[config.mk]
export PLATFORM = asap7
export DESIGN_NAME = visca_cmd_sender_flat
export DESIGN_NICKNAME = d
export VERILOG_FILES = /design/src/rtl/visca_cmd_sender_pkg.sv /design/src/rtl/visca_cmd_sender_if.sv /design/src/rtl/visca_cmd_sender_rom_mux.sv /design/src/rtl/visca_cmd_sender.sv /design/src/flat_wrapper.sv
export SDC_FILE = /design/constraint.sdc
export NUM_CORES = 1
export LEC_CHECK = 0
export ABC_AREA = 1
export BUFFER_PORTS_ARGS = -buffer_cell BUFx2_ASAP7_75t_R
export CORE_MARGIN = 1
export CORE_UTILIZATION = 58
export CORNER = TC
export DETAILED_ROUTE_END_ITERATION = 8
export GPL_ROUTABILITY_DRIVEN = 1
export PLACE_DENSITY = 0.87
export RECOVER_POWER = 100
export SETUP_SLACK_MARGIN = 2.0
export SYNTH_ARGS = -nofsm -noshare
export SYNTH_HDL_FRONTEND = slang
export SYNTH_SLANG_ARGS = --single-unit
export TNS_END_PERCENT = 20
[constraint.sdc]
# times in ps, capacitances in fF
create_clock -name clk -period 710 [get_ports clk]
set_input_delay 71 -clock clk [delete_from_list [all_inputs] [get_ports clk]]
set_output_delay 71 -clock clk [all_outputs]
set_load 3 [all_outputs]
[src/rtl/visca_cmd_sender_pkg.sv]
// Shared definitions for the VISCA command sender: terminator byte,
// command indices, FSM state encoding and the length legality helper.
package visca_cmd_sender_pkg;

  localparam logic [7:0] VISCA_TERM = 8'hFF;

  localparam int CMD_ZOOM_STOP = 0;
  localparam int CMD_ZOOM_TELE = 1;
  localparam int CMD_ZOOM_WIDE = 2;
  localparam int CMD_INQ       = 3;

  typedef enum logic [2:0] {
    ST_IDLE = 3'd0,
    ST_LEN  = 3'd1,
    ST_LOAD = 3'd2,
    ST_SEND = 3'd3,
    ST_GAP  = 3'd4
  } state_e;

  // A length is legal when it is non-zero and addresses a ROM word (1..2^aw-1).
  // The comparison is unsigned on the full 8-bit length byte.
  function automatic logic len_legal(input logic [7:0] len, input int aw);
    return (len != 8'd0) && (32'(len) <= 32'((1 << aw) - 1));
  endfunction

endpackage

[src/rtl/visca_cmd_sender_if.sv]
// Byte stream from the command sender to the camera UART transmitter.
// Handshake: a byte transfers on a clock edge where tx_valid & tx_ready.
// Once tx_valid is raised, tx_data and tx_valid stay stable until that
// transfer; tx_ready may change freely and never depends on tx_valid.
interface visca_cmd_sender_if;
  logic [7:0] tx_data;
  logic       tx_valid;
  logic       tx_ready;

  modport master (output tx_data, output tx_valid, input tx_ready);
  modport slave  (input tx_data, input tx_valid, output tx_ready);
endinterface

[src/rtl/visca_cmd_sender_rom_mux.sv]
// Picks one command ROM's async output byte by the latched command index.
// Out-of-range indices read as zero (the FSM rejects them separately).
module visca_cmd_sender_rom_mux #(
  parameter int CMD_N  = 4,
  parameter int CMD_SW = 2
) (
  input  logic [CMD_N*8-1:0] rom_dout_i,
  input  logic [CMD_SW-1:0]  sel_i,
  output logic [7:0]         byte_o
);

  // Slice selection over all attached ROMs.
  always_comb begin
    byte_o = 8'h00;
    for (int k = 0; k < CMD_N; k++) begin
      if (sel_i == CMD_SW'(k)) byte_o = rom_dout_i[8*k +: 8];
    end
  end

endmodule

[src/rtl/visca_cmd_sender.sv]
// Serialises a VISCA command stored reversed in a small async ROM
// (length at address 0, first wire byte at address len) onto the UART
// byte stream, then holds off new requests for GAP_CYC idle clocks.
module visca_cmd_sender
  import visca_cmd_sender_pkg::*;
#(
  parameter int CMD_N   = 4,
  parameter int CMD_SW  = 2,
  parameter int ROM_AW  = 3,
  parameter int GAP_CYC = 16
) (
  input  logic                 clk,
  input  logic                 rst_n,
  input  logic                 cmd_req,
  input  logic [CMD_SW-1:0]    cmd_sel,
  output logic                 cmd_ack,
  output logic                 busy,
  output logic                 done,
  output logic                 err_len,
  output logic                 err_term,
  output logic [ROM_AW-1:0]    rom_ad,
  input  logic [CMD_N*8-1:0]   rom_dout,
  visca_cmd_sender_if.master   tx,
  output state_e               state_dbg
);

  localparam int GW = $clog2(GAP_CYC + 1);

  state_e            state_q;
  logic [CMD_SW-1:0] sel_q;
  logic [ROM_AW-1:0] idx_q;
  logic [GW-1:0]     gap_q;
  logic [7:0]        tx_data_q;
  logic              tx_valid_q;
  logic              cmd_ack_q, busy_q, done_q, err_len_q, err_term_q;
  logic [7:0]        rom_byte;
  logic              sel_ok;

  visca_cmd_sender_rom_mux #(
    .CMD_N  (CMD_N),
    .CMD_SW (CMD_SW)
  ) u_rom_mux (
    .rom_dout_i (rom_dout),
    .sel_i      (sel_q),
    .byte_o     (rom_byte)
  );

  assign sel_ok = (32'(sel_q) < 32'(CMD_N));

  // Sequencer: request acceptance, length check, byte walk from idx=len
  // down to 1, then the post-command gap. idx_q doubles as the ROM address.
  always_ff @(posedge clk or negedge rst_n) begin
    if (!rst_n) begin
      state_q    <= ST_IDLE;
      sel_q      <= '0;
      idx_q      <= '0;
      gap_q      <= '0;
      tx_data_q  <= 8'h00;
      tx_valid_q <= 1'b0;
      cmd_ack_q  <= 1'b0;
      busy_q     <= 1'b0;
      done_q     <= 1'b0;
      err_len_q  <= 1'b0;
      err_term_q <= 1'b0;
    end else begin
      cmd_ack_q  <= 1'b0;
      done_q     <= 1'b0;
      err_len_q  <= 1'b0;
      err_term_q <= 1'b0;
      case (state_q)
        ST_IDLE: begin
          idx_q <= '0;
          if (cmd_req) begin
            sel_q     <= cmd_sel;
            cmd_ack_q <= 1'b1;
            busy_q    <= 1'b1;
            state_q   <= ST_LEN;
          end
        end
        ST_LEN: begin
          if (!sel_ok || !len_legal(rom_byte, ROM_AW)) begin
            err_len_q <= 1'b1;
            busy_q    <= 1'b0;
            state_q   <= ST_IDLE;
          end else begin
            idx_q   <= rom_byte[ROM_AW-1:0];
            state_q <= ST_LOAD;
          end
        end
        ST_LOAD: begin
          tx_data_q  <= rom_byte;
          tx_valid_q <= 1'b1;
          state_q    <= ST_SEND;
        end
        ST_SEND: begin
          // tx_valid_q is always high here, so tx_ready alone completes the transfer.
          if (tx.tx_ready) begin
            tx_valid_q <= 1'b0;
            if (idx_q == ROM_AW'(1)) begin
              done_q     <= 1'b1;
              err_term_q <= (tx_data_q != VISCA_TERM);
              gap_q      <= GW'(GAP_CYC - 1);
              idx_q      <= '0;
              state_q    <= ST_GAP;
            end else begin
              idx_q   <= idx_q - 1'b1;
              state_q <= ST_LOAD;
            end
          end
        end
        ST_GAP: begin
          if (gap_q == '0) begin
            busy_q  <= 1'b0;
            state_q <= ST_IDLE;
          end else begin
            gap_q <= gap_q - 1'b1;
          end
        end
        default: begin
          busy_q  <= 1'b0;
          state_q <= ST_IDLE;
        end
      endcase
    end
  end

  assign cmd_ack     = cmd_ack_q;
  assign busy        = busy_q;
  assign done        = done_q;
  assign err_len     = err_len_q;
  assign err_term    = err_term_q;
  assign rom_ad      = idx_q;
  assign tx.tx_data  = tx_data_q;
  assign tx.tx_valid = tx_valid_q;
  assign state_dbg   = state_q;

endmodule
[src/flat_wrapper.sv]
// flat-port wrapper written by rule: the top's interface ports become plain ports
module visca_cmd_sender_flat import visca_cmd_sender_pkg::*;
#(
  parameter int CMD_N   = 4,
  parameter int CMD_SW  = 2,
  parameter int ROM_AW  = 3,
  parameter int GAP_CYC = 16
)
  (clk, rst_n, cmd_req, cmd_sel, cmd_ack, busy, done, err_len, err_term, rom_ad, rom_dout, state_dbg, tx_tx_data, tx_tx_valid, tx_tx_ready);
  visca_cmd_sender_if tx_i ();
  input  logic clk;
  input  logic rst_n;
  input  logic cmd_req;
  input  logic [CMD_SW-1:0] cmd_sel;
  output logic cmd_ack;
  output logic busy;
  output logic done;
  output logic err_len;
  output logic err_term;
  output logic [ROM_AW-1:0] rom_ad;
  input  logic [CMD_N*8-1:0] rom_dout;
  output state_e state_dbg;
  output wire logic [$bits(tx_i.tx_data)-1:0] tx_tx_data;
  output wire logic [$bits(tx_i.tx_valid)-1:0] tx_tx_valid;
  input wire logic [$bits(tx_i.tx_ready)-1:0] tx_tx_ready;
  assign tx_tx_data = tx_i.tx_data;
  assign tx_tx_valid = tx_i.tx_valid;
  assign tx_i.tx_ready = tx_tx_ready;
  visca_cmd_sender #(.CMD_N(CMD_N), .CMD_SW(CMD_SW), .ROM_AW(ROM_AW), .GAP_CYC(GAP_CYC)) u_core (.clk(clk), .rst_n(rst_n), .cmd_req(cmd_req), .cmd_sel(cmd_sel), .cmd_ack(cmd_ack), .busy(busy), .done(done), .err_len(err_len), .err_term(err_term), .rom_ad(rom_ad), .rom_dout(rom_dout), .tx(tx_i), .state_dbg(state_dbg));
endmodule
Word level (Yosys, flattened, before mapping)
Index checks and enable logic that the tools add are counted.
Storage, ports and cells
  logic and storage cells: 80
  bits of input ports: 38
  register bits after elaboration: 27
Cells by class
  muxes and demuxes: 34
  magnitude comparators: 1
  bitwise operators: 1
  add/subtract/negate cells: 2
  reduce and logical (&&, ||, !) cells: 15
  equality and inequality tests: 16
Operators by type and width (count)
  $mux W8: 4
  $mux W3: 7
  $mux W5: 3
  $pmux W3 S5: 1
  $mux W1: 14
  $pmux W5 S2: 1
  $pmux W3 S3: 1
  $le A8 B3 Y1 const B: 1
  $ne A2 B2 Y1 const B: 4
  $ne A8 B8 Y1 const B: 1
  $reduce_and A4 Y1: 2
  $reduce_bool A8 Y1: 1
  $eq A3 B1 Y1 const B: 2
  $eq A3 B2 Y1 const B: 2
  $ne A2 B1 Y1 const B: 3
  $reduce_and A3 Y1: 2
  $logic_not A5 Y1: 1
  $sub A5 B1 Y5 const B: 1
  $eq A2 B2 Y1 const B: 2
  $pmux W1 S4: 1
  $reduce_and A2 Y1: 2
  $reduce_bool A2 Y1: 2
  $eq A3 B3 Y1 const B: 1
  $logic_not A3 Y1: 1
  other kinds (9): 9

Logic depth before layout (Yosys ltp)
Gate-level depths: netlist of the first run.
  depth in word-level cells: 9
  mapped depth: 10
  gate-level depth less buffers: 9

Hierarchy
From an unflattened synthesis of the first run, not the netlist that was laid out.
Second synthesis, totals
  cell total of the unflattened synthesis: 247
  area total of the unflattened synthesis: 31.085 µm²
By module, submodules not included
  visca_cmd_sender: cells each 160, area each 22.672 µm², instances 1
  visca_cmd_sender_rom_mux: cells each 87, area each 8.413 µm², instances 1

Least setup slack after synthesis of the first run
OpenSTA, ideal clock, no wires.
  kind: flip-flop to flip-flop
  from: reg u_core.sel_q[0]
  to: reg u_core.idx_q[1] (netlist: u_core.rom_ad[1])
  library setup time: 22.4 ps
  path buffers: 0
  stages on the path, launching flop included: 10
  path slack: 412.5 ps
  data required time: 687.6 ps
  arrival: 275.2 ps
  cell sequence: DFFASRHQNx1 NOR2x2 AND2x2 INVx1 OAI21x1 NAND2x1 OAI21x1 OAI21x1 NAND3x1 NAND2x2
Between the ends
  word-level cells in the longest chain between the ends: 9
Ends and longest elaborated chain
  from (decl): RTL line visca_cmd_sender.sv:30  | logic [CMD_SW-1:0] sel_q;
  from (signal assigned): RTL line visca_cmd_sender.sv:74  | sel_q <= cmd_sel;
  $logic_not A2 Y1: RTL line visca_cmd_sender_rom_mux.sv:16  | if (sel_i == CMD_SW'(k)) byte_o = rom_dout_i[8*k +: 8];
  $mux W8 (3 in a row): RTL line visca_cmd_sender_rom_mux.sv:16
  $mux W8 *: RTL line visca_cmd_sender_rom_mux.sv:16
  $le A8 B3 Y1 / $reduce_bool A8 Y1 (equally long branches): RTL line visca_cmd_sender_pkg.sv:23  | return (len != 8'd0) && (32'(len) <= 32'((1 << aw) - 1));
  $logic_and A1 B1 Y1: RTL line visca_cmd_sender_pkg.sv:23
  $ne A2 B1 Y1 (no line)
  $reduce_and A3 Y1 (no line)
  to (signal assigned): RTL line visca_cmd_sender.sv:86  | idx_q <= rom_byte[ROM_AW-1:0];
  to (signal assigned): RTL line visca_cmd_sender.sv:106  | idx_q <= idx_q - 1'b1;
  to (decl): RTL line visca_cmd_sender.sv:31  | logic [ROM_AW-1:0] idx_q;
Mark *: on every way between the ends. The rest lies on a longest branch, timed or not. The select of a mux whose other input is x is not followed.
A chain may end at the register's enable or synchronous reset.

Worst setup path in the final report of the first run
  from: reg u_core.sel_q[1]
  to: reg u_core.idx_q[0] (netlist: u_core.rom_ad[0])
The elaborated chain is that of the path after synthesis.

==> results of run 1 <==
## cells by family (layout without fill, tap and decap cells)
| kind of cell | after synthesis | after routing | share of synthesized area [%] |
|---|---|---|---|
| compound gates | 65 | 65 | 26.24 |
| xor+xnor | 2 | 2 | 1.152 |
| buf+inv | 55 | 111 | 10.69 |
| flops | 27 | 27 | 36.77 |
| other cells | 1 | 27 | 0.1572 |
| simple gates | 70 | 70 | 24.99 |
## per-layer routing
metal / global-route usage, % / wire length (um) / up-vias
M4: 2.204 / 45 / 42
M1: - / - / 834
M7: 0 / 0 / -
M5: 5.055 / 42 / 0
M3: 16.80 / 255 / 126
M2: 19.69 / 193 / 1132
M6: 0 / 0 / 0
## registers in the layout, indices dropped and copies added, names as in the netlist
| name | flops |
|---|---|
| u_core.busy | 1 |
| u_core.tx.tx_valid | 1 |
| u_core.tx.tx_data | 8 |
| u_core.state_dbg | 3 |
| u_core.cmd_ack | 1 |
| u_core.err_len | 1 |
| u_core.sel_q | 2 |
| u_core.gap_q | 5 |
| u_core.rom_ad | 3 |
| u_core.done | 1 |
| u_core.err_term | 1 |
## critical path, delay by kind of cell (launching register included)
family                 cells  cell delay [ps]
AND/OR/NAND/NOR            5              190
AO/OA/AOI/OAI              3               56
flip-flops                 1              132
buffers and inverters      1               13
## metrics by stage
| step | util (%) | area, um2 |
|---|---|---|
| 2_1_floorplan | - | 28.97 |
| 6_report | 73.98 | 34.25 |
| 4_1_cts | 74.17 | 34.34 |
| 5_1_grt | 73.98 | 34.25 |
| 3_5_place_dp | 73.51 | 34.03 |
| 3_3_place_gp | 73.51 | 34.03 |
## power by group through the flow
stage	clock network, mW	registers (mW)	logic, mW
6_report	0.0195	0.0888	0.192
4_1_cts	0.0196	0.0893	0.192
5_1_grt	0.0207	0.0899	0.201
3_5_place_dp	0	0.0909	0.191
2_1_floorplan	0	0.0843	0.169
3_3_place_gp	0	0.0907	0.189
## cell type report
| class | instances | area, um2 | share of cell area [%] |
|---|---|---|---|
| clock buffers | 3 | 0.2187 | 0.6386 |
| tie cells | 27 | 1.181 | 3.448 |
| clock inverters | 1 | 0.08748 | 0.2554 |
| multi-input cells | 137 | 14.52 | 42.40 |
| repair buffers | 57 | 4.155 | 12.13 |
| inverters | 50 | 2.391 | 6.982 |
| well taps | 50 | 1.458 | 4.257 |
| flip-flops and latches | 27 | 10.24 | 29.89 |
## worst max path at each step
stage / start / endpoint / slack (ps) / depth (start not counted)
floorplan: u_core.sel_q[0] / u_core.rom_ad[1] / 412 / 9
global placement: u_core.sel_q[1] / u_core.rom_ad[2] / 348 / 9
detailed placement: u_core.sel_q[1] / u_core.rom_ad[2] / 340 / 9
CTS: u_core.sel_q[1] / u_core.rom_ad[0] / 335 / 9
global route: u_core.sel_q[1] / u_core.rom_ad[0] / 291 / 9
finish: u_core.sel_q[1] / u_core.rom_ad[0] / 303 / 9
## Yosys cell counts (all sizes together)
library cell / number / area (um2)
OAI21: 14 / 1.633
INV: 50 / 2.420
AO21: 16 / 1.400
AOI22: 6 / 0.8748
AOI21: 24 / 2.799
AND2: 8 / 0.7582
OR4: 2 / 0.2041
NOR2: 29 / 2.712
OA21: 2 / 0.2041
TIEHI: 1 / 0.04374
XNOR2: 1 / 0.1604
BUF: 5 / 0.5540
NAND3: 3 / 0.4811
NAND2: 15 / 1.662
AO22: 3 / 0.3937
AND3: 13 / 1.137
XOR2: 1 / 0.1604
DFFASRHQN: 27 / 10.24
==> results.yml, run 1 <==
drt:
  via_count: 2134
  drt-initial-drc-count: 28
  drt-total-wl_um: 537
  wl_per_cell_um: 1.526
  drt_pre_antenna_iters: 3
  drc: 0
  antenna_left: 0
  viasPerCell: 6.063
worst_setup_path:
  slowest_delay_ps: 132
  cp-start-kind: "register"
  cpMostUsedCell: "OAI21x1"
  cp.arrival_ps: 447
  r2r_start: "u_core.sel_q[1]"
  rr_endpoint: "u_core.rom_ad[0]"
  r2r_slack_ps: 303
  crit_slowest_cell: "DFFASRHQNx1"
  crit_required_ps: 749
  path_cells: "NOR2x1, AND2x2, INVx1, OAI21x1, NAND2x1, OAI21x1, OAI21x1, NAND3x1, NAND2x2"
  ff2ff_path_depth: 9
  endpoint_kind: "register"
  path_class: "reg2reg"
  path_max_fanout: 10
finish:
  layout_common_cells: "60 x BUFx2, 46 x INVx1, 27 x NOR2x1, 27 x DFFASRHQNx1, 27 x TIEHIx1"
  final_cells: 352
  final_nets: 341
  fillCellCount: 285
  final_common_cell: "BUFx2"
  drive_above_1_share_pct: 28.15
  antennaDiodeCount: 0
  area_growth_pct: 23.05
floorplanning:
  core_area_um2: 46.29
  rows: 25
  start_util_pct: 60.13
  dieArea_um2: 79.69
  die_h_um: 8.927
  die_w_um: 8.927
  pin_count: 58
power_and_ir_drop:
  p_clk_share_pct: 6.5
  power_density_mw_per_mm2: 8752
  swShare_pct: 50.78
  total_power_mw: 0.2997
  vdd_drop_max_mv: 2.028
  power_frac_comb_pct: 63.9
  p_seq_share_pct: 29.6
  p_sw_mw: 0.1522
  static-leakage-power_nw: 22.67
  p_int_mw: 0.1475
clocking:
  cts-htree-levels: 1
  ctsResizeCount: 0
  cts_tree: "built"
  cts_root_buf: "BUFx2"
  clk_pin_slew_ps: 49
  ctsLongestPathBuffers: 2
  postCtsSetupBuffers: 0
  cts_buffers: 3
  clkSinkCount: 27
  insertion_delay_ps: 54
  cts_hold_buf: 0
status:
  status: "completed"
run:
  drv_cap: 0
placed_design:
  place_worst_setup_slack_ps: 339.9
  place_congestion: 0.5326
  hpwl_um: 447.1
  place_inst: 348
  port_buffers: 57
global_routing:
  grt_usage_pct: 8.898
  grt_pass1_wl_um: 907
  grt_max_degree: 28
  grt_overflow: 0
  grt_pass1_vias: 2169
sta:
  finalSetupTns_ps: 0
  setup_viol: 0
  max_freq_ghz: 2.455
  drv_slew: 0
  fin_crit_sh_pct: 57.37
  hold_ws_ps: 26.61
  min_period_ps: 407.3
  fin_worst_skew_ps: 6.657
  worst_slack_ps: 302.7
  relSlewSlack_pct: 51.98
  grt_setup_unrepaired: "false"
  hold_viol_final: 0
  worst_pin_slew_ps: 153.7
logic_synthesis:
  ys_ff_latch: 27
  synth_warnings: 1
  syn_area_um2: 27.83
  synth_area_per_cell_um2: 0.1265
  synth_cell_types: 26
  ys_seq_area_share_pct: 36.77
  synthCells: 220
worst_hold_path:
  hold_path_class: "in2async"
No activity file was read; power rests on OpenSTA's default activity.
==> run 2: changes to the inputs <==
--- a/config.mk
+++ b/config.mk
@@ -8,11 +8,11 @@
 export ABC_AREA = 1
 export BUFFER_PORTS_ARGS = -buffer_cell BUFx2_ASAP7_75t_R
 export CORE_MARGIN = 1
-export CORE_UTILIZATION = 58
+export CORE_UTILIZATION = 54
 export CORNER = TC
 export DETAILED_ROUTE_END_ITERATION = 8
 export GPL_ROUTABILITY_DRIVEN = 1
-export PLACE_DENSITY = 0.87
+export PLACE_DENSITY = 0.82
 export RECOVER_POWER = 100
 export SETUP_SLACK_MARGIN = 2.0
 export SYNTH_ARGS = -nofsm -noshare
==> constraint.sdc (replaced) <==
# times in ps, capacitances in fF
create_clock -name clk -period 390 [get_ports clk]
set_input_delay 39 -clock clk [delete_from_list [all_inputs] [get_ports clk]]
set_output_delay 39 -clock clk [all_outputs]
set_load 3 [all_outputs]
==> results.yml, run 2 (synthesized netlist as in run 1, its figures left out) <==
status:
  status: "completed"
finish:
  stdcell_area_um2: 34.45
  regArea_um2: 10.24
  fillCellCount: 304
  final_cells: 356
  final_nets: 343
  final_util_pct: 68.85
  largest_reg_flops: 8
  final_common_cell: "BUFx2"
  multi_input_area_um2: 14.52
  antennaDiodeCount: 0
  drive_above_1_share_pct: 28.95
  layout_common_cells: "62 x BUFx2, 46 x INVx1, 27 x DFFASRHQNx1, 27 x TIEHIx1, 26 x NOR2x1"
  area_growth_pct: 23.78
floorplanning:
  die_w_um: 9.179
  start_util_pct: 55.62
  rows: 26
  pin_count: 58
  dieArea_um2: 84.25
  core_area_um2: 50.04
  die_h_um: 9.179
drt:
  m4WireLength_um: 44
  drt_pre_antenna_iters: 2
  via_count: 2111
  wl_per_cell_um: 1.494
  antenna_left: 0
  routed-wl-m3_um: 254
  drt-total-wl_um: 532
  wl_m2_um: 195
  drc: 0
  viasPerCell: 5.930
  drt-initial-drc-count: 33
clocking:
  cts-htree-levels: 1
  cts_hold_buf: 1
  clkSinkCount: 27
  cts_tree: "built"
  insertion_delay_ps: 53
  clk_pin_slew_ps: 48
  ctsResizeCount: 0
  cts_buffers: 3
  postCtsSetupBuffers: 0
  cts_root_buf: "BUFx2"
  ctsLongestPathBuffers: 2
global_routing:
  grt_max_degree: 28
  grt_overflow: 0
  grt_usage_pct: 8.127
  grt_pass1_wl_um: 895
  grt_pass1_vias: 2084
sta:
  fin_crit_sh_pct: 90.35
  relSlewSlack_pct: 54.33
  hold_viol_final: 0
  worst_pin_slew_ps: 146.1
  finalSetupTns_ps: 0
  fin_worst_skew_ps: 5.868
  setup_viol: 0
  min_period_ps: 352.4
  grt_setup_unrepaired: "false"
  worst_slack_ps: 37.62
  max_freq_ghz: 2.838
  drv_slew: 0
worst_setup_path:
  cp.arrival_ps: 390
  path_class: "reg2reg"
  crit_required_ps: 427
  cp-start-kind: "register"
  crit_start: "u_core.sel_q[1]"
  endpoint_kind: "register"
  path_max_fanout: 7
  r2r_start: "u_core.sel_q[1]"
worst_hold_path:
  hold_path_class: "in2reg"
  min_from: "cmd_req"
run:
  drv_cap: 0
power_and_ir_drop:
  static-leakage-power_nw: 22.76
  vdd_drop_max_mv: 4.012
  power_density_mw_per_mm2: 15790
placed_design:
  place_worst_setup_slack_ps: 50.15
  place_congestion: 0.5204
  port_buffers: 57
  place_inst: 351
  placed_area_um2: 34.18
  hpwl_um: 457.3
run 2: cell count changes in the layout (fill, tap and decap cells not counted), sizes merged:
cell and delta:
BUF +2
run 2: per-stage QoR:
step | total power, mW | hold WS (ps)
2_1_floorplan | 0.4612 | 17.84
3_3_place_gp | 0.5111 | 55.59
3_5_place_dp | 0.5161 | 56.39
4_1_cts | 0.5497 | 2.062
5_1_grt | 0.5675 | 1.372
6_report | 0.5440 | 3.462
run 2: report_power, final:
group | switching, mW | internal (mW) | total, mW | leakage (nW)
logic | 0.211 | 0.139 | 0.350 | 17.9
clock network | 0.0257 | 0.00935 | 0.0350 | 0.307
registers | 0.0396 | 0.119 | 0.159 | 4.59
run 2: final cells by class:
type                    instances  area share (%)
inverters                      50           6.940
repair buffers                 59           12.48
flip-flops and latches         27           29.71
clock buffers                   3          0.6348
tie cells                      27           3.428
well taps                      52           4.401
multi-input cells             137           42.15
clock inverters                 1          0.2539
run 2: routing by layer:
layer / up-vias / part of all wire [%] / global-route usage [%]
M4: 39 / 8.3 / 1.868
M2: 1100 / 37 / 18.13
M5: 0 / 7.0 / 3.854
M6: 0 / 0 / 0
M3: 134 / 48 / 15.82
M7: - / 0 / 0
M1: 838 / - / -
run 2: critical path, cell delays in order (launching register included):
cell	delay (ps)
DFFASRHQNx1	104
BUFx2	50
INVx8	14
NAND2x2	27
NOR2x1	18
AOI21x1	22
NOR2x2	17
AND2x2	23
AOI21x1	24
OAI21x1	19
NAND2x2	15
run 2: worst paths after layout:
| path | slack (ps) | to | depth (start not counted) |
|---|---|---|---|
| setup reg to reg | 38 | u_core.rom_ad[2] | 10 |
| max in group asynchronous | 348 | u_core.sel_q[1] | 2 |
| hold reg to reg | 54 | u_core.gap_q[4] | 1 |
| hold / removal | 3 | u_core.cmd_ack | 2 |
| setup / recovery | 38 | u_core.rom_ad[2] | 10 |
| min in group asynchronous | 11 | u_core.gap_q[4] | 2 |
==> run 3: changes to the inputs <==
--- a/config.mk
+++ b/config.mk
@@ -8,7 +8,7 @@
 export ABC_AREA = 1
 export BUFFER_PORTS_ARGS = -buffer_cell BUFx2_ASAP7_75t_R
 export CORE_MARGIN = 1
-export CORE_UTILIZATION = 54
+export CORE_UTILIZATION = 55
 export CORNER = TC
 export DETAILED_ROUTE_END_ITERATION = 8
 export GPL_ROUTABILITY_DRIVEN = 1
@@ -17,5 +17,7 @@
 export SETUP_SLACK_MARGIN = 2.0
 export SYNTH_ARGS = -nofsm -noshare
 export SYNTH_HDL_FRONTEND = slang
+export SYNTH_HIERARCHICAL = 1
+export SYNTH_MINIMUM_KEEP_SIZE = 0
 export SYNTH_SLANG_ARGS = --single-unit
 export TNS_END_PERCENT = 20
==> results.yml, run 3 <==
drt:
  wl_per_cell_um: 1.399
  drt-initial-drc-count: 28
  via_count: 2183
  antenna_left: 0
  drc: 0
  drt-total-wl_um: 540
  viasPerCell: 5.655
  drt_pre_antenna_iters: 3
status:
  status: "completed"
clocking:
  insertion_delay_ps: 54
  cts_buffers: 3
  cts-htree-levels: 1
  clk_pin_slew_ps: 51
  clkSinkCount: 27
  cts_root_buf: "BUFx2"
  cts_hold_buf: 2
  cts_tree: "built"
  ctsLongestPathBuffers: 2
  ctsResizeCount: 0
  postCtsSetupBuffers: 0
sta:
  finalSetupTns_ps: 0
  max_freq_ghz: 2.750
  drv_slew: 0
  relSlewSlack_pct: 59.89
  setup_viol: 0
  worst_pin_slew_ps: 128.3
  grt_setup_unrepaired: "false"
  min_period_ps: 363.6
  fin_crit_sh_pct: 93.24
  hold_viol_final: 0
  fin_worst_skew_ps: 6.945
logic_synthesis:
  synth_area_leaders: "DFFASRHQNx1 33%, NOR2x1 9.3%, NOR3x1 9.3%, INVx1 7.7%, OAI21x1 7.1%"
  synth_top_area_share_pct: 32.93
  ys_ff_latch: 27
  synth.most_common_cell: "INVx1"
  ys_async_sr_fraction_pct: 100.0
  synthFlopType: "DFFASRHQNx1"
  synth_warnings: 34
  synth_area_per_cell_um2: 0.1259
  ys_seq_area_share_pct: 32.93
  synthCells: 247
  synth.largest_area_cell: "DFFASRHQNx1"
  synth_commonest_cells: "55 x INVx1, 33 x NOR2x1, 27 x DFFASRHQNx1"
  synth_cell_types: 30
  syn_area_um2: 31.09
power_and_ir_drop:
  vdd_drop_max_mv: 3.425
  static-leakage-power_nw: 24.44
  power_density_mw_per_mm2: 14090
finish:
  largest_reg_flops: 8
  drive_above_1_share_pct: 26.51
  multi_input_area_um2: 15.94
  layout_common_cells: "63 x BUFx2, 57 x INVx1, 33 x NOR2x1, 27 x DFFASRHQNx1, 27 x TIEHIx1"
  regArea_um2: 10.24
  fillCellCount: 324
  antennaDiodeCount: 0
  final_common_cell: "BUFx2"
  area_growth_pct: 18.53
  final_cells: 386
  final_nets: 371
global_routing:
  grt_max_degree: 28
  grt_usage_pct: 7.637
  grt_pass1_vias: 2133
  grt_overflow: 0
  grt_pass1_wl_um: 899
floorplanning:
  die_w_um: 9.517
  core_area_um2: 54.33
  rows: 27
  dieArea_um2: 90.57
  die_h_um: 9.517
  pin_count: 58
  start_util_pct: 57.22
worst_setup_path:
  crit_slowest_cell: "DFFASRHQNx1"
  crit_start: "u_core/sel_q[0]"
  cp.arrival_ps: 402
  endpoint_kind: "register"
  crit_required_ps: 429
  slowest_delay_ps: 66
  cp-start-kind: "register"
  path_max_fanout: 9
  path_class: "reg2reg"
  r2r_start: "u_core/sel_q[0]"
  path_cells: "INVx1, BUFx2, NOR3x1, NOR2x1, NAND2x1, INVx1, NAND2x1, NAND3x1, NAND2x1, INVx2, OAI21x1, NAND2x1"
  cpMostUsedCell: "NAND2x1"
placed_design:
  place_congestion: 0.5378
  hpwl_um: 458.9
  place_inst: 380
  port_buffers: 57
worst_hold_path:
  min_from: "cmd_req"
  hold_path_class: "in2reg"
run:
  drv_cap: 0
-- run 3: cell types whose count changed after synthesis, moves of 3 or more --
cell,change
AOI21x1,-22
NOR3x1,+18
INVx1,+11
NAND2x1,+10
NOR2x1,+7
AOI22x1,-5
OAI21x1,+5
BUFx2,-4
NAND2x2,-4
OR3x1,+4
AO21x1,-3
AO22x1,-3
BUFx12f,+3
BUFx6f,+3
-- run 3: worst paths after layout --
check / to / slack, ps / cells after the start
max: u_core/rom_ad[0] / 26 / 12
min: u_core/cmd_ack / 0.7 / 2
max reg2reg: u_core/rom_ad[0] / 26 / 12
min reg2reg: u_core/gap_q[4] / 54 / 1
max in group asynchronous: u_core/tx.tx_data[7] / 344 / 2
min in group asynchronous: u_core/rom_ad[1] / 9 / 2
-- run 3: cell type report --
cell class	instances	share of cell area, %
sequential	27	27.78
clock buffer	3	0.5936
multi-input combinational	149	43.25
inverter	62	8.073
clock inverter	1	0.2374
timing repair buffer	63	12.58
tie	27	3.205
tap	54	4.274
-- run 3: metal layers --
| metal | wire (um) | global-route usage, % |
|---|---|---|
| M7 | 0 | 0 |
| M6 | 0 | 0 |
| M5 | 32 | 2.543 |
| M4 | 47 | 2.664 |
| M3 | 259 | 15.89 |
| M2 | 200 | 16.09 |
-- run 3: report_power, final --
| part | internal [mW] | total [mW] | leakage, nW | switching [mW] |
|---|---|---|---|---|
| sequential | 0.122 | 0.151 | 4.55 | 0.0296 |
| clock | 0.00936 | 0.0358 | 0.307 | 0.0264 |
| combinational | 0.127 | 0.332 | 19.6 | 0.205 |
-- run 3: worst max-delay path: cells and delay by family, from the launching register on --
family / cells / cell delay [ps]
buffers and inverters: 4 / 131
AND/OR/NAND/NOR: 7 / 136
AO/OA/AOI/OAI: 1 / 13
flip-flops: 1 / 66
-- run 3: cell families after synthesis --
group | synth area share, %
buf+inv | 14.77
xor+xnor | 1.548
other cells | 0.1407
compound gates | 13.27
simple gates | 37.34
flops | 32.93
-- run 3: stage by stage --
step	setup slack [ps]	utilization (%)	area, um2	hold slack (ps)	power, mW
6_report	26.36	67.82	36.84	0.7337	0.5192
5_1_grt	12.87	67.82	36.84	0.5479	0.5404
3_3_place_gp	45.69	67.61	36.73	55.12	0.4875
4_1_cts	30.11	68.44	37.18	1.517	0.5248
3_5_place_dp	35.97	67.61	36.73	55.72	0.4907
2_1_floorplan	64.04	-	32.22	17.84	0.4546
